<file path="src/rtl/wavelet_pe_feeder_ctrl_if.sv">
// Control/handshake bundle between the wavelet PE feeder sequencer, the
// decomposition-level controller (start/config) and the feeder/PE pair.
interface wavelet_pe_feeder_ctrl_if #(
  parameter int FS_WIDTH        = 4,
  parameter int OUT_COUNT_WIDTH = 11
);
  logic                       start;
  logic                       downsample;
  logic [1:0]                 cur_dec_level;
  logic [FS_WIDTH-1:0]        filter_size;
  logic [OUT_COUNT_WIDTH-1:0] out_count;
  logic                       pe_ready;
  logic                       ibuff_data_ready;

  logic                       init_in_progress;
  logic                       pe_init;
  logic                       ibuff_r_addr_offset_rst;
  logic                       ibuff_r_addr_offset_upcount;
  logic                       ibuff_r_addr_offset_cen;
  logic                       ibuff_r_addr_base_reg_rst;
  logic                       feed_valid;
  logic                       feed_last;
  logic                       busy;
  logic                       done;

  modport master (
    input  start, downsample, cur_dec_level, filter_size, out_count,
           pe_ready, ibuff_data_ready,
    output init_in_progress, pe_init, ibuff_r_addr_offset_rst,
           ibuff_r_addr_offset_upcount, ibuff_r_addr_offset_cen,
           ibuff_r_addr_base_reg_rst, feed_valid, feed_last, busy, done
  );

  modport slave (
    output start, downsample, cur_dec_level, filter_size, out_count,
           pe_ready, ibuff_data_ready,
    input  init_in_progress, pe_init, ibuff_r_addr_offset_rst,
           ibuff_r_addr_offset_upcount, ibuff_r_addr_offset_cen,
           ibuff_r_addr_base_reg_rst, feed_valid, feed_last, busy, done
  );
endinterface

</file>
<file path="src/rtl/wavelet_pe_feeder_ctrl.sv">
// Sequencer for the wavelet PE input-buffer read path: one priming pass, then
// one tap burst per output sample, stalling on PE and input-buffer readiness.
module wavelet_pe_feeder_ctrl #(
  parameter int MAX_FILTER_SIZE = 16,
  parameter int FS_WIDTH        = $clog2(MAX_FILTER_SIZE-1),
  parameter int OUT_COUNT_WIDTH = 11,
  parameter int TAP_WIDTH       = FS_WIDTH+4
) (
  input  logic                      clk,
  input  logic                      rst,
  wavelet_pe_feeder_ctrl_if.master  bus
);

  localparam logic [2:0] S_IDLE      = 3'd0;
  localparam logic [2:0] S_INIT_RST  = 3'd1;
  localparam logic [2:0] S_INIT_FEED = 3'd2;
  localparam logic [2:0] S_OUT_RST   = 3'd3;
  localparam logic [2:0] S_FEED      = 3'd4;
  localparam logic [2:0] S_ADV       = 3'd5;
  localparam logic [2:0] S_DONE      = 3'd6;

  function automatic logic [TAP_WIDTH-1:0] init_taps_f(input logic [FS_WIDTH-1:0] fs);
    init_taps_f = (TAP_WIDTH'(fs) << 1) + TAP_WIDTH'(2);
  endfunction

  // A zero-length burst would never reach its last beat, so it is promoted to one tap.
  function automatic logic [TAP_WIDTH-1:0] feed_taps_f(input logic ds,
                                                       input logic [1:0] lvl,
                                                       input logic [FS_WIDTH-1:0] fs);
    logic [TAP_WIDTH-1:0] t;
    t = ds ? TAP_WIDTH'(fs) : (TAP_WIDTH'(fs) << lvl);
    if (t == {TAP_WIDTH{1'b0}}) begin
      t = TAP_WIDTH'(1);
    end else begin
      t = t;
    end
    feed_taps_f = t;
  endfunction

  logic [2:0]                 state_r;
  logic                       ds_r;
  logic [1:0]                 lvl_r;
  logic [FS_WIDTH-1:0]        fs_r;
  logic [OUT_COUNT_WIDTH-1:0] oc_r;
  logic [TAP_WIDTH-1:0]       tap_cnt_r;
  logic [OUT_COUNT_WIDTH-1:0] out_cnt_r;

  logic [2:0]                 state_next_s;
  logic [TAP_WIDTH-1:0]       tap_next_s;
  logic [OUT_COUNT_WIDTH-1:0] out_next_s;
  logic                       cfg_load_s;
  logic                       beat_s;
  logic [TAP_WIDTH-1:0]       cur_taps_s;
  logic [TAP_WIDTH-1:0]       tap_inc_s;
  logic [OUT_COUNT_WIDTH-1:0] out_inc_s;
  logic                       last_tap_s;

  assign beat_s     = bus.pe_ready & bus.ibuff_data_ready;
  assign cur_taps_s = (state_r == S_INIT_FEED) ? init_taps_f(fs_r)
                                               : feed_taps_f(ds_r, lvl_r, fs_r);
  assign tap_inc_s  = tap_cnt_r + TAP_WIDTH'(1);
  assign out_inc_s  = out_cnt_r + OUT_COUNT_WIDTH'(1);
  assign last_tap_s = (tap_inc_s == cur_taps_s);

  // Next-state, tap-counter and output-counter decode.
  always_comb begin
    state_next_s = state_r;
    tap_next_s   = tap_cnt_r;
    out_next_s   = out_cnt_r;
    cfg_load_s   = 1'b0;
    case (state_r)
      S_IDLE: begin
        if (bus.start) begin
          cfg_load_s = 1'b1;
          out_next_s = {OUT_COUNT_WIDTH{1'b0}};
          tap_next_s = {TAP_WIDTH{1'b0}};
          state_next_s = (bus.out_count == {OUT_COUNT_WIDTH{1'b0}}) ? S_DONE : S_INIT_RST;
        end else begin
          state_next_s = S_IDLE;
        end
      end
      S_INIT_RST: begin
        tap_next_s   = {TAP_WIDTH{1'b0}};
        state_next_s = S_INIT_FEED;
      end
      S_INIT_FEED, S_FEED: begin
        if (beat_s) begin
          tap_next_s = tap_inc_s;
          if (last_tap_s) begin
            state_next_s = (state_r == S_INIT_FEED) ? S_OUT_RST : S_ADV;
          end else begin
            state_next_s = state_r;
          end
        end else begin
          state_next_s = state_r;
        end
      end
      S_OUT_RST: begin
        tap_next_s   = {TAP_WIDTH{1'b0}};
        state_next_s = S_FEED;
      end
      S_ADV: begin
        tap_next_s = {TAP_WIDTH{1'b0}};
        out_next_s = out_inc_s;
        if (out_inc_s == oc_r) begin
          state_next_s = S_DONE;
        end else begin
          state_next_s = S_FEED;
        end
      end
      S_DONE: begin
        state_next_s = S_IDLE;
      end
      default: begin
        state_next_s = S_IDLE;
      end
    endcase
  end

  // State, counters and latched configuration.
  always_ff @(posedge clk) begin
    if (rst) begin
      state_r   <= S_IDLE;
      tap_cnt_r <= {TAP_WIDTH{1'b0}};
      out_cnt_r <= {OUT_COUNT_WIDTH{1'b0}};
      ds_r      <= 1'b0;
      lvl_r     <= 2'b00;
      fs_r      <= {FS_WIDTH{1'b0}};
      oc_r      <= {OUT_COUNT_WIDTH{1'b0}};
    end else begin
      state_r   <= state_next_s;
      tap_cnt_r <= tap_next_s;
      out_cnt_r <= out_next_s;
      if (cfg_load_s) begin
        ds_r  <= bus.downsample;
        lvl_r <= bus.cur_dec_level;
        fs_r  <= bus.filter_size;
        oc_r  <= bus.out_count;
      end else begin
        ds_r  <= ds_r;
        lvl_r <= lvl_r;
        fs_r  <= fs_r;
        oc_r  <= oc_r;
      end
    end
  end

  logic init_s, pe_init_s, orst_s, up_s, cen_s, brst_s, last_s, busy_s, done_s;

  // Feeder controls are Moore outputs of state, gated by the beat condition in burst states.
  always_comb begin
    init_s    = 1'b0;
    pe_init_s = 1'b0;
    orst_s    = 1'b0;
    up_s      = 1'b0;
    cen_s     = 1'b0;
    brst_s    = 1'b0;
    last_s    = 1'b0;
    busy_s    = 1'b0;
    done_s    = 1'b0;
    case (state_r)
      S_IDLE: begin
        busy_s = 1'b0;
      end
      S_INIT_RST: begin
        init_s    = 1'b1;
        pe_init_s = 1'b1;
        orst_s    = 1'b1;
        brst_s    = 1'b1;
        up_s      = 1'b1;
        busy_s    = 1'b1;
      end
      S_INIT_FEED, S_FEED: begin
        init_s = (state_r == S_INIT_FEED);
        up_s   = 1'b1;
        busy_s = 1'b1;
        cen_s  = beat_s;
        last_s = beat_s & last_tap_s;
      end
      S_OUT_RST: begin
        orst_s = 1'b1;
        brst_s = 1'b1;
        up_s   = 1'b1;
        busy_s = 1'b1;
      end
      S_ADV: begin
        orst_s = 1'b1;
        up_s   = 1'b1;
        busy_s = 1'b1;
      end
      S_DONE: begin
        done_s = 1'b1;
        busy_s = 1'b1;
      end
      default: begin
        busy_s = 1'b0;
      end
    endcase
  end

  assign bus.init_in_progress            = init_s;
  assign bus.pe_init                     = pe_init_s;
  assign bus.ibuff_r_addr_offset_rst     = orst_s;
  assign bus.ibuff_r_addr_offset_upcount = up_s;
  assign bus.ibuff_r_addr_offset_cen     = cen_s;
  assign bus.ibuff_r_addr_base_reg_rst   = brst_s;
  assign bus.feed_valid                  = cen_s;
  assign bus.feed_last                   = last_s;
  assign bus.busy                        = busy_s;
  assign bus.done                        = done_s;

endmodule

</file>
<file path="src/flat_wrapper.sv">
// flat-port wrapper written by rule: the top's interface ports become plain ports
module wavelet_pe_feeder_ctrl_flat 
#(
  parameter int MAX_FILTER_SIZE = 16,
  parameter int FS_WIDTH        = $clog2(MAX_FILTER_SIZE-1),
  parameter int OUT_COUNT_WIDTH = 11,
  parameter int TAP_WIDTH       = FS_WIDTH+4
)
  (clk, rst, bus_start, bus_downsample, bus_cur_dec_level, bus_filter_size, bus_out_count, bus_pe_ready, bus_ibuff_data_ready, bus_init_in_progress, bus_pe_init, bus_ibuff_r_addr_offset_rst, bus_ibuff_r_addr_offset_upcount, bus_ibuff_r_addr_offset_cen, bus_ibuff_r_addr_base_reg_rst, bus_feed_valid, bus_feed_last, bus_busy, bus_done);
  wavelet_pe_feeder_ctrl_if #(.FS_WIDTH(FS_WIDTH), .OUT_COUNT_WIDTH(OUT_COUNT_WIDTH)) bus_i ();
  input  logic clk;
  input  logic rst;
  input wire logic [$bits(bus_i.start)-1:0] bus_start;
  input wire logic [$bits(bus_i.downsample)-1:0] bus_downsample;
  input wire logic [$bits(bus_i.cur_dec_level)-1:0] bus_cur_dec_level;
  input wire logic [$bits(bus_i.filter_size)-1:0] bus_filter_size;
  input wire logic [$bits(bus_i.out_count)-1:0] bus_out_count;
  input wire logic [$bits(bus_i.pe_ready)-1:0] bus_pe_ready;
  input wire logic [$bits(bus_i.ibuff_data_ready)-1:0] bus_ibuff_data_ready;
  output wire logic [$bits(bus_i.init_in_progress)-1:0] bus_init_in_progress;
  output wire logic [$bits(bus_i.pe_init)-1:0] bus_pe_init;
  output wire logic [$bits(bus_i.ibuff_r_addr_offset_rst)-1:0] bus_ibuff_r_addr_offset_rst;
  output wire logic [$bits(bus_i.ibuff_r_addr_offset_upcount)-1:0] bus_ibuff_r_addr_offset_upcount;
  output wire logic [$bits(bus_i.ibuff_r_addr_offset_cen)-1:0] bus_ibuff_r_addr_offset_cen;
  output wire logic [$bits(bus_i.ibuff_r_addr_base_reg_rst)-1:0] bus_ibuff_r_addr_base_reg_rst;
  output wire logic [$bits(bus_i.feed_valid)-1:0] bus_feed_valid;
  output wire logic [$bits(bus_i.feed_last)-1:0] bus_feed_last;
  output wire logic [$bits(bus_i.busy)-1:0] bus_busy;
  output wire logic [$bits(bus_i.done)-1:0] bus_done;
  assign bus_i.start = bus_start;
  assign bus_i.downsample = bus_downsample;
  assign bus_i.cur_dec_level = bus_cur_dec_level;
  assign bus_i.filter_size = bus_filter_size;
  assign bus_i.out_count = bus_out_count;
  assign bus_i.pe_ready = bus_pe_ready;
  assign bus_i.ibuff_data_ready = bus_ibuff_data_ready;
  assign bus_init_in_progress = bus_i.init_in_progress;
  assign bus_pe_init = bus_i.pe_init;
  assign bus_ibuff_r_addr_offset_rst = bus_i.ibuff_r_addr_offset_rst;
  assign bus_ibuff_r_addr_offset_upcount = bus_i.ibuff_r_addr_offset_upcount;
  assign bus_ibuff_r_addr_offset_cen = bus_i.ibuff_r_addr_offset_cen;
  assign bus_ibuff_r_addr_base_reg_rst = bus_i.ibuff_r_addr_base_reg_rst;
  assign bus_feed_valid = bus_i.feed_valid;
  assign bus_feed_last = bus_i.feed_last;
  assign bus_busy = bus_i.busy;
  assign bus_done = bus_i.done;
  wavelet_pe_feeder_ctrl #(.MAX_FILTER_SIZE(MAX_FILTER_SIZE), .FS_WIDTH(FS_WIDTH), .OUT_COUNT_WIDTH(OUT_COUNT_WIDTH), .TAP_WIDTH(TAP_WIDTH)) u_core (.clk(clk), .rst(rst), .bus(bus_i));
endmodule
</file>
<file path="config.mk">
export PLATFORM = asap7
export DESIGN_NAME = wavelet_pe_feeder_ctrl_flat
export DESIGN_NICKNAME = d
export VERILOG_FILES = /design/src/rtl/wavelet_pe_feeder_ctrl_if.sv /design/src/rtl/wavelet_pe_feeder_ctrl.sv /design/src/flat_wrapper.sv
export SDC_FILE = /design/constraint.sdc
export NUM_CORES = 1
export LEC_CHECK = 0
export ABC_AREA = 0
export BUFFER_PORTS_ARGS = -buffer_cell BUFx2_ASAP7_75t_R
export CAP_MARGIN = 0
export CORE_MARGIN = 1.2
export CORE_UTILIZATION = 40
export CORNER = WC
export CTS_BUF_LIST = BUFx2_ASAP7_75t_R BUFx4_ASAP7_75t_R BUFx8_ASAP7_75t_R
export DETAILED_ROUTE_END_ITERATION = 16
export SLEW_MARGIN = 40
export SYNTH_ARGS = -nofsm -noshare
export SYNTH_HDL_FRONTEND = slang
export SYNTH_SLANG_ARGS = --single-unit
</file>
<file path="constraint.sdc">
# times in ps, capacitances in fF
create_clock -name clk -period 462 [get_ports clk]
set_input_delay 0 -clock clk [delete_from_list [all_inputs] [get_ports clk]]
set_output_delay 0 -clock clk [all_outputs]
set_load 5 [all_outputs]
</file>
<file path="asap7_excerpts/config.mk">
# From asap7/config.mk (excerpt)
# The design's config.mk overrides what is set with ?=.
export DONT_USE_CELLS          = *x1p*_ASAP7* *xp*_ASAP7*
export DONT_USE_CELLS          += SDF* ICG*
export MIN_ROUTING_LAYER       ?= M2
export MIN_CLK_ROUTING_LAYER   ?= M4
export MAX_ROUTING_LAYER       ?= M7
</file>
<file path="asap7_excerpts/tech.lef">
# From asap7/lef/asap7_tech_1x_201209.lef (excerpt)
LAYER M2
  TYPE ROUTING ;
  DIRECTION HORIZONTAL ;
  WIDTH 0.018 ;
  PITCH 0.045 0.036 ;
END M2
LAYER M3
  TYPE ROUTING ;
  DIRECTION VERTICAL ;
  PITCH 0.036 ;
  WIDTH 0.018 ;
END M3
LAYER M4
  TYPE ROUTING ;
  DIRECTION HORIZONTAL ;
  PITCH 0.048 ;
  WIDTH 0.024 ;
END M4
LAYER M5
  TYPE ROUTING ;
  DIRECTION VERTICAL ;
  PITCH 0.048 ;
  WIDTH 0.024 ;
END M5
LAYER M6
  TYPE ROUTING ;
  DIRECTION HORIZONTAL ;
  PITCH 0.064 ;
  WIDTH 0.032 ;
END M6
LAYER M7
  TYPE ROUTING ;
  DIRECTION VERTICAL ;
  PITCH 0.064 ;
  WIDTH 0.032 ;
  TYPE ROUTING ;
  DIRECTION VERTICAL ;
END M7
# From asap7/lef/asap7sc7p5t_28_R_1x_220121a.lef (excerpt)
SITE asap7sc7p5t
  CLASS CORE ;
  SIZE 0.054 BY 0.270 ;
END asap7sc7p5t
</file>
<file path="asap7_excerpts/setRC.tcl">
# From asap7/setRC.tcl (excerpt)
# Resistance in kohm and capacitance in fF, per um of wire. Final timing uses extracted values instead.
set_layer_rc -layer M2 -resistance 4.62311E-02 -capacitance 1.84542E-01
set_layer_rc -layer M3 -resistance 3.63251E-02 -capacitance 1.53955E-01
set_layer_rc -layer M4 -resistance 2.03083E-02 -capacitance 1.89434E-01
set_layer_rc -layer M5 -resistance 1.93005E-02 -capacitance 1.71593E-01
set_layer_rc -layer M6 -resistance 1.18619E-02 -capacitance 1.76146E-01
set_layer_rc -layer M7 -resistance 1.25311E-02 -capacitance 1.47030E-01
set_wire_rc -signal -resistance 3.23151E-02 -capacitance 1.73323E-01
set_wire_rc -clock -resistance 5.13971E-02 -capacitance 1.44549E-01
</file>
<file path="asap7_excerpts/cells.lib">
/* Excerpt of the cell library that the flow read, with its values unchanged. It holds, for a
   selection of cell families, the type with the most instances after synthesis (run 1). Some cells
   of the worst setup path after layout (run 1) are included. Some of that path's arcs have their
   delay table, in full. Where several tables fit an arc's edges, the slowest sets its delay; tables
   that set no delay on this path are left out. All files have the units and conditions of the
   first. Everything else is left out. */
/* asap7/lib/NLDM/asap7sc7p5t_INVBUF_RVT_SS_nldm_220122.lib.gz */
library (asap7sc7p5t_INVBUF_RVT_SS_nldm_211120) {
  delay_model : table_lookup;
  capacitive_load_unit (1,ff);
  leakage_power_unit : "1pW";
  time_unit : "1ps";
  voltage_unit : "1V";
  nom_temperature : 100;
  nom_voltage : 0.63;
  operating_conditions (PVT_0P63V_100C) {
    process : 1;
    temperature : 100;
    voltage : 0.63;
  }
  lu_table_template (delay_template_7x7_x1) {
    variable_1 : input_net_transition;
    variable_2 : total_output_net_capacitance;
  }
  cell (BUFx2_ASAP7_75t_R) {
    area : 0.0729;
    leakage_power () {
      value : 1885.9;
    }
    pin (Y) {
      direction : output;
      function : "A";
    }
    pin (A) {
      direction : input;
      capacitance : 0.5065;
      rise_capacitance : 0.5065;
      fall_capacitance : 0.506375;
    }
  }
  cell (BUFx3_ASAP7_75t_R) {
    area : 0.08748;
    pin (Y) {
      direction : output;
      function : "A";
      timing () {
        related_pin : "A";
        timing_sense : positive_unate;
        timing_type : combinational;
        cell_fall (delay_template_7x7_x1) {
          index_1 ("5, 10, 20, 40, 80, 160, 320");
          index_2 ("1.44, 2.88, 5.76, 11.52, 23.04, 46.08, 92.16");
          values ( \
            "24.8193, 28.1881, 33.8516, 43.8214, 62.7618, 100.097, 174.548", \
            "26.432, 29.8185, 35.4588, 45.4512, 64.3912, 101.754, 176.216", \
            "30.0864, 33.4763, 39.1304, 49.1311, 68.0859, 105.434, 179.877", \
            "37.0392, 40.4033, 46.0787, 56.0753, 74.8951, 112.239, 186.67", \
            "47.6339, 51.3206, 57.2445, 67.4644, 86.3942, 123.388, 197.774", \
            "61.529, 65.5229, 72.0153, 82.5057, 101.724, 138.992, 212.794", \
            "79.2514, 83.8899, 91.0093, 102.165, 121.673, 158.937, 233.361" \
          );
        }
      }
    }
    pin (A) {
      direction : input;
      capacitance : 0.587707;
      rise_capacitance : 0.587656;
      fall_capacitance : 0.587707;
    }
  }
}
/* asap7/lib/NLDM/asap7sc7p5t_OA_RVT_SS_nldm_211120.lib.gz */
library (asap7sc7p5t_OA_RVT_SS_nldm_211120) {
  lu_table_template (delay_template_7x7_x1) {
    variable_1 : input_net_transition;
    variable_2 : total_output_net_capacitance;
  }
  cell (OA211x2_ASAP7_75t_R) {
    area : 0.11664;
    pin (Y) {
      direction : output;
      function : "(A1 * B * C) + (A2 * B * C)";
      timing () {
        related_pin : "B";
        timing_sense : positive_unate;
        timing_type : combinational;
        when : "(A1 * A2 * C)";
        cell_fall (delay_template_7x7_x1) {
          index_1 ("5, 10, 20, 40, 80, 160, 320");
          index_2 ("1.44, 2.88, 5.76, 11.52, 23.04, 46.08, 92.16");
          values ( \
            "52.6754, 58.8834, 68.6641, 84.8274, 114.046, 170.411, 282.341", \
            "54.3689, 60.5942, 70.3764, 86.6268, 115.854, 172.225, 284.156", \
            "57.5715, 63.7942, 73.5612, 89.8033, 119.07, 175.448, 287.356", \
            "64.5959, 70.8144, 80.6286, 96.8584, 126.142, 182.533, 294.458", \
            "79.7972, 85.8514, 95.6142, 111.83, 141.093, 197.478, 309.389", \
            "105.545, 112.206, 122.343, 138.857, 168.102, 224.511, 336.308", \
            "141.372, 148.87, 160.256, 177.742, 207.79, 264.297, 376.009" \
          );
        }
      }
    }
    pin (A1) {
      direction : input;
      capacitance : 0.452518;
      rise_capacitance : 0.450054;
      fall_capacitance : 0.452518;
    }
    pin (A2) {
      direction : input;
      capacitance : 0.481403;
      rise_capacitance : 0.481403;
      fall_capacitance : 0.480953;
    }
    pin (B) {
      direction : input;
      capacitance : 0.364942;
      rise_capacitance : 0.364942;
      fall_capacitance : 0.359935;
    }
    pin (C) {
      direction : input;
      capacitance : 0.375156;
      rise_capacitance : 0.375156;
      fall_capacitance : 0.368269;
    }
  }
}
/* asap7/lib/NLDM/asap7sc7p5t_SEQ_RVT_SS_nldm_220123.lib */
library (asap7sc7p5t_SEQ_RVT_SS_nldm_220123) {
  cell (DFFHQNx1_ASAP7_75t_R) {
    area : 0.2916;
    leakage_power () {
      value : 3148.24;
    }
    pin (QN) {
      direction : output;
      function : "IQN";
    }
    pin (CLK) {
      direction : input;
      capacitance : 0.446638;
      rise_capacitance : 0.446567;
      fall_capacitance : 0.446638;
    }
    pin (D) {
      direction : input;
      capacitance : 0.524726;
      rise_capacitance : 0.524726;
      fall_capacitance : 0.518657;
    }
    ff (IQN,IQNN) {
      clocked_on : "CLK";
      next_state : "!D";
    }
  }
}
/* asap7/lib/NLDM/asap7sc7p5t_SIMPLE_RVT_SS_nldm_211120.lib.gz */
library (asap7sc7p5t_SIMPLE_RVT_SS_nldm_211120) {
  lu_table_template (delay_template_7x7_x1) {
    variable_1 : input_net_transition;
    variable_2 : total_output_net_capacitance;
  }
  cell (NAND2x1_ASAP7_75t_R) {
    area : 0.08748;
    leakage_power () {
      value : 1019.9;
    }
    pin (Y) {
      direction : output;
      function : "(!A) + (!B)";
    }
    pin (A) {
      direction : input;
      capacitance : 0.924899;
      rise_capacitance : 0.924899;
      fall_capacitance : 0.89242;
    }
    pin (B) {
      direction : input;
      capacitance : 0.924444;
      rise_capacitance : 0.924352;
      fall_capacitance : 0.924444;
    }
  }
  cell (OR5x1_ASAP7_75t_R) {
    area : 0.11664;
    pin (Y) {
      direction : output;
      function : "(A) + (B) + (C) + (D) + (E)";
      timing () {
        related_pin : "D";
        timing_sense : positive_unate;
        timing_type : combinational;
        cell_fall (delay_template_7x7_x1) {
          index_1 ("5, 10, 20, 40, 80, 160, 320");
          index_2 ("0.72, 1.44, 2.88, 5.76, 11.52, 23.04, 46.08");
          values ( \
            "69.546, 76.6316, 87.8139, 105.88, 136.812, 193.92, 305.612", \
            "70.6704, 77.7571, 88.9359, 107.023, 137.926, 195.044, 306.767", \
            "72.6214, 79.7066, 90.896, 108.955, 139.894, 196.992, 308.696", \
            "75.9131, 82.9926, 94.1743, 112.245, 143.154, 200.287, 311.997", \
            "81.584, 88.6694, 99.8168, 117.873, 148.839, 205.947, 317.661", \
            "89.0666, 96.4455, 108.16, 126.682, 158.154, 215.469, 327.197", \
            "99.0578, 106.962, 119.133, 138.457, 170.528, 228.652, 341.015" \
          );
        }
      }
    }
    pin (A) {
      direction : input;
      capacitance : 0.483058;
      rise_capacitance : 0.483058;
      fall_capacitance : 0.480976;
    }
    pin (B) {
      direction : input;
      capacitance : 0.434739;
      rise_capacitance : 0.428503;
      fall_capacitance : 0.434739;
    }
    pin (C) {
      direction : input;
      capacitance : 0.433194;
      rise_capacitance : 0.425076;
      fall_capacitance : 0.433194;
    }
    pin (D) {
      direction : input;
      capacitance : 0.434474;
      rise_capacitance : 0.424912;
      fall_capacitance : 0.434474;
    }
    pin (E) {
      direction : input;
      capacitance : 0.47167;
      rise_capacitance : 0.461119;
      fall_capacitance : 0.47167;
    }
  }
}
</file>
### After elaboration in Yosys (flattened, before gate mapping)

Cells that the tools add are included.

* input bits: 23
* logic and storage cells: 63
* register bits after elaboration: 40
* output and inout bits: 10

* equal/unequal tests: 11
* $add $sub $neg: 3
* bitwise logic cells: 2
* multiplexer cells: 26
* reductions and logical operators: 13
* shift operators: 1

Operators by type and width (count)
* 8-bit two-way mux: 5
* 8-bit case mux with 3 select lines: 1
* 11-bit case mux with 2 select lines: 1
* 3-bit two-way mux: 5
* 3-bit case mux with 5 select lines: 1
* 11-bit by 1-bit adder with 11-bit output (second input constant): 1
* 11-bit equality test: 1
* 11-bit zero test: 1
* 11-bit two-way mux: 1
* 1-bit two-way mux: 10
* 3-bit equality test (second input constant): 3
* 8-bit by 1-bit adder with 8-bit output (second input constant): 1
* 8-bit equality test: 1
* 8-bit zero test: 1
* 4-bit by 2-bit << shifter with 8-bit output: 1
* 5-bit by 2-bit adder with 6-bit output (second input constant): 1
* 3-bit by 2-bit equality test with 1-bit output (second input constant): 2
* 6-bit OR reduction: 1
* 5-bit OR reduction: 1
* 2-bit by 1-bit != test with 1-bit output (second input constant): 2
* 2-bit AND reduction: 2
* 2-bit OR reduction: 2
* 3-bit by 1-bit equality test with 1-bit output (second input constant): 1
* 3-bit zero test: 1
* 8 further kinds: 9

### Depth between registers and ports, before layout

Gate-level depths: netlist (run 1).

* depth in word-level cells: 9
* gate-level depth with buffers: 8

### Worst setup path before layout (run 1)

Ideal clock, no wire load.

* path kind: register to register
* start point: register u_core.tap_cnt_r[3]
* end point: register u_core.state_r[0]
* period minus slack after synthesis: 514.6 ps
* library setup time: 28.4 ps
* stages on the path, launching flop included: 9
* required time: 433.6 ps
* arrival time: 486.2 ps
* path slack: -52.6 ps
* cells stage by stage: DFFHQNx1 OR5x1 BUFx2 OR3x1 XNOR2x1 NOR2x1 OA211x2 AND5x2 OA21x2

* word-level cells in the longest chain between the ends: 4

Ends and longest elaborated chain
* start: declaration: RTL line wavelet_pe_feeder_ctrl.sv:45 `logic [TAP_WIDTH-1:0] tap_cnt_r;`
* start signal: assignment: RTL line wavelet_pe_feeder_ctrl.sv:124 `tap_cnt_r <= {TAP_WIDTH{1'b0}};`
* start signal: assignment: RTL line wavelet_pe_feeder_ctrl.sv:132 `tap_cnt_r <= tap_next_s;`
* 8-bit by 1-bit adder with 8-bit output: RTL line wavelet_pe_feeder_ctrl.sv:61 `assign tap_inc_s = tap_cnt_r + TAP_WIDTH'(1);`
* 8-bit equality test: RTL line wavelet_pe_feeder_ctrl.sv:63 `assign last_tap_s = (tap_inc_s == cur_taps_s);`
* 2-bit by 1-bit != test with 1-bit output (no source line)
* 2-bit AND reduction (no source line)
* end signal: assignment: RTL line wavelet_pe_feeder_ctrl.sv:131 `state_r <= state_next_s;`
* end: declaration: RTL line wavelet_pe_feeder_ctrl.sv:40 `logic [2:0] state_r;`

No other way between the ends.
A chain may end at the register's enable or synchronous reset.

### Worst setup path after layout (run 1)

* start point: register u_core.lvl_r[0]
* end point: output port bus_feed_last

* word-level cells in the longest chain between the ends: 8

Ends and longest elaborated chain
* start: declaration: RTL line wavelet_pe_feeder_ctrl.sv:42 `logic [1:0] lvl_r;`
* start signal: assignment: RTL line wavelet_pe_feeder_ctrl.sv:136 `lvl_r <= bus.cur_dec_level;`
* start signal: assignment: RTL line wavelet_pe_feeder_ctrl.sv:141 `lvl_r <= lvl_r;`
* 4-bit by 2-bit << shifter with 8-bit output *: RTL line wavelet_pe_feeder_ctrl.sv:31 `t = ds ? TAP_WIDTH'(fs) : (TAP_WIDTH'(fs) << lvl);`
* 8-bit two-way mux *: RTL line wavelet_pe_feeder_ctrl.sv:31
* 8-bit zero test: RTL line wavelet_pe_feeder_ctrl.sv:32 `if (t == {TAP_WIDTH{1'b0}}) begin`
* 8-bit two-way mux *: RTL line wavelet_pe_feeder_ctrl.sv:32
* 8-bit two-way mux *: RTL line wavelet_pe_feeder_ctrl.sv:59 `assign cur_taps_s = (state_r == S_INIT_FEED) ? init_taps_f(fs_r)`
* 8-bit equality test *: RTL line wavelet_pe_feeder_ctrl.sv:63
* 1-bit bitwise AND *: RTL line wavelet_pe_feeder_ctrl.sv:178 `last_s = beat_s & last_tap_s;`
* 1-bit two-way mux *: RTL line wavelet_pe_feeder_ctrl.sv:161 `case (state_r)`
* end: declaration: RTL line flat_wrapper.sv:27 `output wire logic [$bits(bus_i.feed_last)-1:0] bus_feed_last;`

Every way passes the cells marked *; elsewhere a longest branch is shown, timed or not.

### Cells and area after synthesis (run 1), for the excerpt's cell types

Instances and area
* DFFHQNx1: count 40, area 11.664 um2
* BUFx2: count 40, area 2.916 um2
* NAND2x1: count 32, area 2.799 um2
* OA211x2: count 22, area 2.566 um2
* OR5x1: count 4, area 0.467 um2
* BUFx3: count 1, area 0.087 um2
* other types (27): count 217, area 22.380 um2
* total: count 356, area 42.880 um2

### Cell delays on the worst setup path of the routed design (run 1)

Loads are pin plus wire capacitance. Wire resistance can move a delay away from a plain table lookup.

* path kind: register to output
* launch clock arrival: 85.6 ps

Arcs
* DFFHQNx1: arc CLK to QN, edges rise to fall, wire delay to the input 0.0 ps, slew at the input 67.6 ps, fanout 4, load 2.82 fF, cell delay 109.3 ps, arrival at the output 194.9 ps
* BUFx3: arc A to Y, edges fall to fall, wire delay to the input 0.2 ps, slew at the input 54.6 ps, fanout 5, load 3.94 fF, cell delay 46.3 ps, arrival at the output 241.4 ps
* OA211x2: arc A2 to Y, edges fall to fall, wire delay to the input 0.2 ps, slew at the input 22.3 ps, fanout 1, load 0.56 fF, cell delay 49.4 ps, arrival at the output 290.9 ps
* AO221x1: arc C to Y, edges fall to fall, wire delay to the input 0.0 ps, slew at the input 19.8 ps, fanout 3, load 1.74 fF, cell delay 55.3 ps, arrival at the output 346.2 ps
* OR5x1: arc D to Y, edges fall to fall, wire delay to the input 0.1 ps, slew at the input 29.7 ps, fanout 1, load 0.49 fF, cell delay 72.0 ps, arrival at the output 418.3 ps
* OA211x2: arc B to Y, edges fall to fall, wire delay to the input 0.0 ps, slew at the input 23.0 ps, fanout 1, load 1.06 fF, cell delay 57.0 ps, arrival at the output 475.4 ps
* AND5x2: arc A to Y, edges fall to fall, wire delay to the input 0.1 ps, slew at the input 22.0 ps, fanout 2, load 1.81 fF, cell delay 38.5 ps, arrival at the output 513.9 ps
* BUFx6f: arc A to Y, edges fall to fall, wire delay to the input 0.1 ps, slew at the input 18.5 ps, fanout 1, load 5.18 fF, cell delay 30.7 ps, arrival at the output 544.8 ps

* arrival time: 545.3 ps
* required time: 462.0 ps
* path slack: -83.3 ps

==> metrics.yaml, run 1 <==
status: "complete, but fails checks"
violations: "negative setup slack"
synth_cell_type_count: 33
fin_crit_ps: 545.3
final_nets: 484
final_cell_mix: "137 x BUFx2, 40 x DFFHQNx1, 29 x NAND2x1"
gr-total-overflow: 0
rsz0062_at_grt: "true"
worstPathMaxFanout: 5
rows: 37
leakage_nw: 683.9
grt_pass1_wl_mm: 1.469
firstDrtPassIters: 4
clk-insertion-delay-late_ps: 86
synth_area_leaders: "DFFHQNx1 27%, BUFx2 6.8%, XNOR2x2 6.7%"
hold_start: "bus_out_count[5]"
die_y_um: 12.75
hpwlAfterDp_um: 677.3
wl_per_cell_um: 1.681
timing.rr.start: "u_core.lvl_r[0]$_SDFFE_PP0P_"
cts_tree: "done"
drv_cap: 0
fillCellCount: 570
holdWs_ps: 5.670
port_buffers: 32
final_area_um2: 53.23
grt_pass1_vias: 3304
multi_input_area_um2: 27.18
setup_viol: 3
worstPathRequired_ps: 462
drive_above_1_share_pct: 53.03
place_congestion: 0.5508
postRouteAntennaNets: 0
avgSynthCellArea_um2: 0.1204
ys_ff_latch: 40
min_path_type: "in2reg"
dieWidth_um: 12.75
path_clk_slew_ps: 68
synth_cells: 356
fin_ws_ps: -83.32
synth.cell_area_um2: 42.88
num_vias: 3372
dieArea_um2: 162.6
final_common_cell: "BUFx2"
cts-root-buf: "BUFx2"
seqCellArea_um2: 11.66
worst_pin_slew_ps: 135.1
yosysTopAreaCell: "DFFHQNx1"
cts.sinks: 40
synth_fp_nets: 379
drt_iter0_drc: 47
fmax_mhz: 1834
area_growth_pct: 24.14
wl_m2_um: 358
htreeDepth: 2
cp-startpoint: "u_core.lvl_r[0]$_SDFFE_PP0P_"
m4_wirelength_um: 48
power.density_nw_per_um2: 4089
relSlewSlack_pct: 57.78
drt_wl_total_um: 901
grt.total_usage_pct: 6.780
dr_wl_m3_um: 471
finalHoldViolations: 0
numCtsBuffers: 5
max-vdd-ir-drop_mv: 1.264
end_kind: "output pin"
startpoint_type: "flop"
core_area_um2: 102.5
via_per_inst: 6.291
start_util_pct: 41.84
n_antenna_cell: 0
clockBufferDepth: 2
critPathKind: "reg2out"
ioPinCount: 33
synth_top_cell_area_share_pct: 27.20
grt_start_max_net_pins: 30
fin_skew_ps: 9.023
drc_errors: 0
synth-warning-count: 1
crit_arrival_ps: 545
ys_seq_area_share_pct: 27.20
placed_area_um2: 48.42
finalCritPeriodShare_pct: 118.0
report.final.slew_viol_count: 0
layer usage:
metal / track usage [%] / vias to the layer above / share of wire (%)
M1: - / 1428 / -
M2: 14.52 / 1797 / 40
M3: 14.94 / 128 / 52
M4: 1.499 / 19 / 5.3
M5: 1.693 / 0 / 2.6
M6: 0 / 0 / 0
M7: 0 / - / 0
worst max-delay path: stages, from the launching register on:
cell	delay, ps
DFFHQNx1	109
BUFx3	46
OA211x2	49
AO221x1	55
OR5x1	72
OA211x2	57
AND5x2	38
BUFx6f	31
flip-flops by register name, indices dropped and copies added (netlist names):
signal	count
u_core.out_cnt_r	11
u_core.ds_r	1
u_core.tap_cnt_r	8
u_core.oc_r	11
u_core.lvl_r	2
u_core.fs_r	4
u_core.state_r	3
power breakdown:
group	total (mW)	switching [mW]	leakage [nW]	internal (mW)
Clock	0.0426	0.0307	9.31	0.0119
Sequential	0.0921	0.00445	106	0.0875
Combinational	0.0830	0.0384	568	0.0440
per-stage QoR:
step	cells	setup TNS (ps)	setup WS (ps)	power (mW)	utilization, %
floorplan	356	-84.60	-44.21	0.1606	-
global placement	476	0	2.343	0.1715	47.24
detailed placement	476	-3.543	-3.543	0.1717	47.24
CTS	528	-104.7	-85.32	0.2171	51.17
global route	536	-145.8	-100.6	0.2247	51.93
finish	536	-93.01	-83.32	0.2177	51.93
cells by family (layout without fill, tap and decap cells):
| logic type | after synthesis | after routing | share of synthesized area [%] |
|---|---|---|---|
| AO/OA/AOI/OAI | 93 | 93 | 23.97 |
| XOR/XNOR | 29 | 29 | 10.88 |
| buffers and inverters | 68 | 174 | 9.997 |
| flip-flops | 40 | 40 | 27.20 |
| AND/OR/NAND/NOR | 126 | 126 | 27.95 |
repair_timing:
item,in CTS,in global routing
pin swaps,9,2
hold buffers,41,4
endpoints found under the setup margin,5,7
setup buffers,3,4
hold endpoints to repair,32,4
gates resized for setup,7,5
path summary, 6_finish.rpt:
check        depth (start not counted)                               end  slack, ps
max                                  7                     bus_feed_last        -83
min                                  4       u_core.oc_r[5]$_SDFFE_PP0P_          6
max reg2reg                          7    u_core.state_r[0]$_SDFFE_PP0P_         -8
min reg2reg                          2  u_core.tap_cnt_r[7]$_SDFFE_PP0P_         99
synth_stat cells (all sizes together):
cell type,number
DFFHQN,40
NOR2,17
AOI21,13
OR3,19
INV,26
AO21,26
AND3,14
AO31,1
AND5,3
OAI22,3
OR4,8
XNOR2,19
NAND2,32
OA21,17
AND4,7
OA211,22
AOI221,1
BUF,42
OAI21,5
OR5,5
AND2,12
XOR2,10
OR2,5
AO221,3
NOR3,4
OA22,2
layout make-up:
type | count | area share (%)
clock inverter | 3 | 0.5204
tap | 74 | 4.054
timing repair buffer | 140 | 19.61
sequential | 40 | 21.91
multi-input combinational | 248 | 51.05
inverter | 26 | 2.164
clock buffer | 5 | 0.6847
Note: power is estimated with default switching activity, not from simulation.
==> run 2: changes to the inputs <==
Settings changed: CTS_BUF_LIST BUFx2_ASAP7_75t_R BUFx4_ASAP7_75t_R BUFx8_ASAP7_75t_R to BUFx8_ASAP7_75t_R BUFx16f_ASAP7_75t_R.
==> metrics.yaml, run 2 (synthesis gave the netlist of run 1 again) <==
status: "complete, but fails checks"
violations: "negative setup slack"
setup_viol: 1  # -2
cts.sinks: 40  # unchanged
fillCellCount: 544  # -4.6%
path_clk_slew_ps: 27  # -41 ps
grt_start_max_net_pins: 30  # unchanged
final_nets: 453  # -6.4%
crit_arrival_ps: 516  # -29 ps
relSlewSlack_pct: 59.02  # +1.2 points
postRouteAntennaNets: 0  # unchanged
worstPathRequired_ps: 462  # about the same
area_growth_pct: 20.26
drt_iter0_drc: 28  # -40%
max-vdd-ir-drop_mv: 1.850  # +46%
dr_wl_m3_um: 446  # -5.3%
startpoint_type: "flop"
clockBufferDepth: 2  # unchanged
leakage_nw: 665.5  # -2.7%
dieArea_um2: 162.6  # unchanged
drive_above_1_share_pct: 49.19  # -3.8 points
grt.total_usage_pct: 6.598  # -0.18 points
p_comb_share_pct: 31.9  # -6.2 points
timing.rr.start: "u_core.lvl_r[0]$_SDFFE_PP0P_"
n_antenna_cell: 0  # unchanged
critPathKind: "reg2out"
p_clk_share_pct: 30.3  # +11 points
drc_errors: 0  # unchanged
place_congestion: 0.5508  # unchanged
worst_pin_slew_ps: 131.1  # -3.956 ps
via_per_inst: 6.333  # +0.66%
htreeDepth: 2  # unchanged
swShare_pct: 29.96  # -3.9 points
port_buffers: 32  # unchanged
start_util_pct: 41.84  # unchanged
finalCritPeriodShare_pct: 111.7  # -6.3 points
seqCellArea_um2: 11.66  # unchanged
core_area_um2: 102.5  # unchanged
utilization_pct: 50.31  # -1.6 points
clk-insertion-delay-late_ps: 70  # -16 ps
power_frac_seq_pct: 37.8  # -4.5 points
report.final.slew_viol_count: 0  # unchanged
finalHoldViolations: 0  # unchanged
hold_start: "bus_filter_size[3]"
fin_ws_ps: -54.08  # +29.24 ps
firstDrtPassIters: 4  # unchanged
ioPinCount: 33  # unchanged
multi_input_area_um2: 27.06  # -0.43%
largestRegisters: "u_core.oc_r (11), u_core.out_cnt_r (11), u_core.tap_cnt_r (8)"
grt_pass1_vias: 3232  # -2.2%
rows: 37  # unchanged
drt_wl_total_um: 867  # -3.8%
m4_wirelength_um: 47  # -2.1%
holdWs_ps: 5.703  # +0.03275 ps
num_vias: 3198  # -5.2%
wl_per_cell_um: 1.717  # +2.1%
dieWidth_um: 12.75  # unchanged
grt_pass1_wl_mm: 1.435  # -2.3%
gr-total-overflow: 0  # unchanged
cp-startpoint: "u_core.lvl_r[0]$_SDFFE_PP0P_"
numCtsBuffers: 5  # unchanged
fmax_mhz: 1938  # +5.7%
drv_cap: 0  # unchanged
fin_crit_ps: 516.1  # -29.24 ps
internal_power_uw: 171.1  # +19%
die_y_um: 12.75  # unchanged
final_common_cell: "BUFx2"
power.density_nw_per_um2: 4756  # +16%
final_cell_mix: "103 x BUFx2, 40 x DFFHQNx1, 31 x NAND2x1"
rsz0062_at_grt: "true"
switching_power_uw: 73.48  # -0.21%
end_kind: "output pin"
min_path_type: "in2reg"
fin_skew_ps: 3.628  # -5.395 ps
worstPathMaxFanout: 5  # unchanged
hpwlAfterDp_um: 677.3  # unchanged
cts-root-buf: "BUFx8"
wl_m2_um: 351  # -2.0%
cts_tree: "done"
[run 2: cell types whose count changed in the layout (fill, tap and decap cells not counted), sizes merged]
cell,delta
INV,-1
BUF,-30
[run 2: per-layer routing]
| metal | track usage (%) | part of all wire, % | vias up |
|---|---|---|---|
| M5 | 1.618 | 2.4 | 0 |
| M2 | 14.32 | 40 | 1699 |
| M1 | - | - | 1366 |
| M7 | 0 | 0 | - |
| M3 | 14.34 | 51 | 114 |
| M4 | 1.524 | 5.4 | 19 |
| M6 | 0 | 0 | 0 |
[run 2: cell type report]
| type | instances | area share, % |
|---|---|---|
| Multi-Input combinational cell | 248 | 52.47 |
| Sequential cell | 40 | 22.62 |
| Timing Repair Buffer | 109 | 15.80 |
| Tap cell | 74 | 4.184 |
| Clock buffer | 6 | 2.318 |
| Inverter | 26 | 2.234 |
| Clock inverter | 2 | 0.3675 |
[run 2: through the flow]
stage          cell area, µm²  instances  total power, mW  worst slack, ps  setup TNS [ps]
2_1_floorplan           42.88        356           0.1606           -44.21          -84.60
3_3_place_gp            48.42        476           0.1715            2.343               0
3_5_place_dp            48.42        476           0.1717           -3.543          -3.543
4_1_cts                 51.47        505           0.2462           -55.23          -55.23
5_1_grt                 51.57        505           0.2523           -67.12          -85.20
6_report                51.57        505           0.2453           -54.08          -54.08
[run 2: worst max-delay path: stages, from the launching register on]
cell      delay (ps)
DFFHQNx1          97
BUFx3             46
OA211x2           49
AO221x1           55
OR5x1             72
OA211x2           57
AND5x2            38
BUFx6f            31
[run 2: power by group through the flow]
| stage | clock (mW) | combinational [mW] | sequential, mW |
|---|---|---|---|
| 2_1_floorplan | 0 | 0.0658 | 0.0949 |
| 3_3_place_gp | 0 | 0.0759 | 0.0956 |
| 3_5_place_dp | 0 | 0.0762 | 0.0956 |
| 4_1_cts | 0.0749 | 0.0785 | 0.0928 |
| 5_1_grt | 0.0773 | 0.0820 | 0.0930 |
| 6_report | 0.0743 | 0.0783 | 0.0926 |
[run 2: what timing repair did]
item | CTS | global route
setup buffers | 2 | 0
endpoints found under the setup margin | 3 | 6
resized for setup | 4 | 4
endpoints found under the hold margin | 30 | 0
hold buffers | 19 | 0
pin swaps | 3 | 3
[run 2: worst paths after layout]
| path | to | slack (ps) | cells past startpoint |
|---|---|---|---|
| worst max-delay path | bus_feed_last | -54 | 7 |
| worst min-delay path | u_core.fs_r[3]$_SDFFE_PP0P_ | 6 | 3 |
| worst max register to register | u_core.state_r[0]$_SDFFE_PP0P_ | 3 | 7 |
| worst min register to register | u_core.tap_cnt_r[7]$_SDFFE_PP0P_ | 100 | 2 |
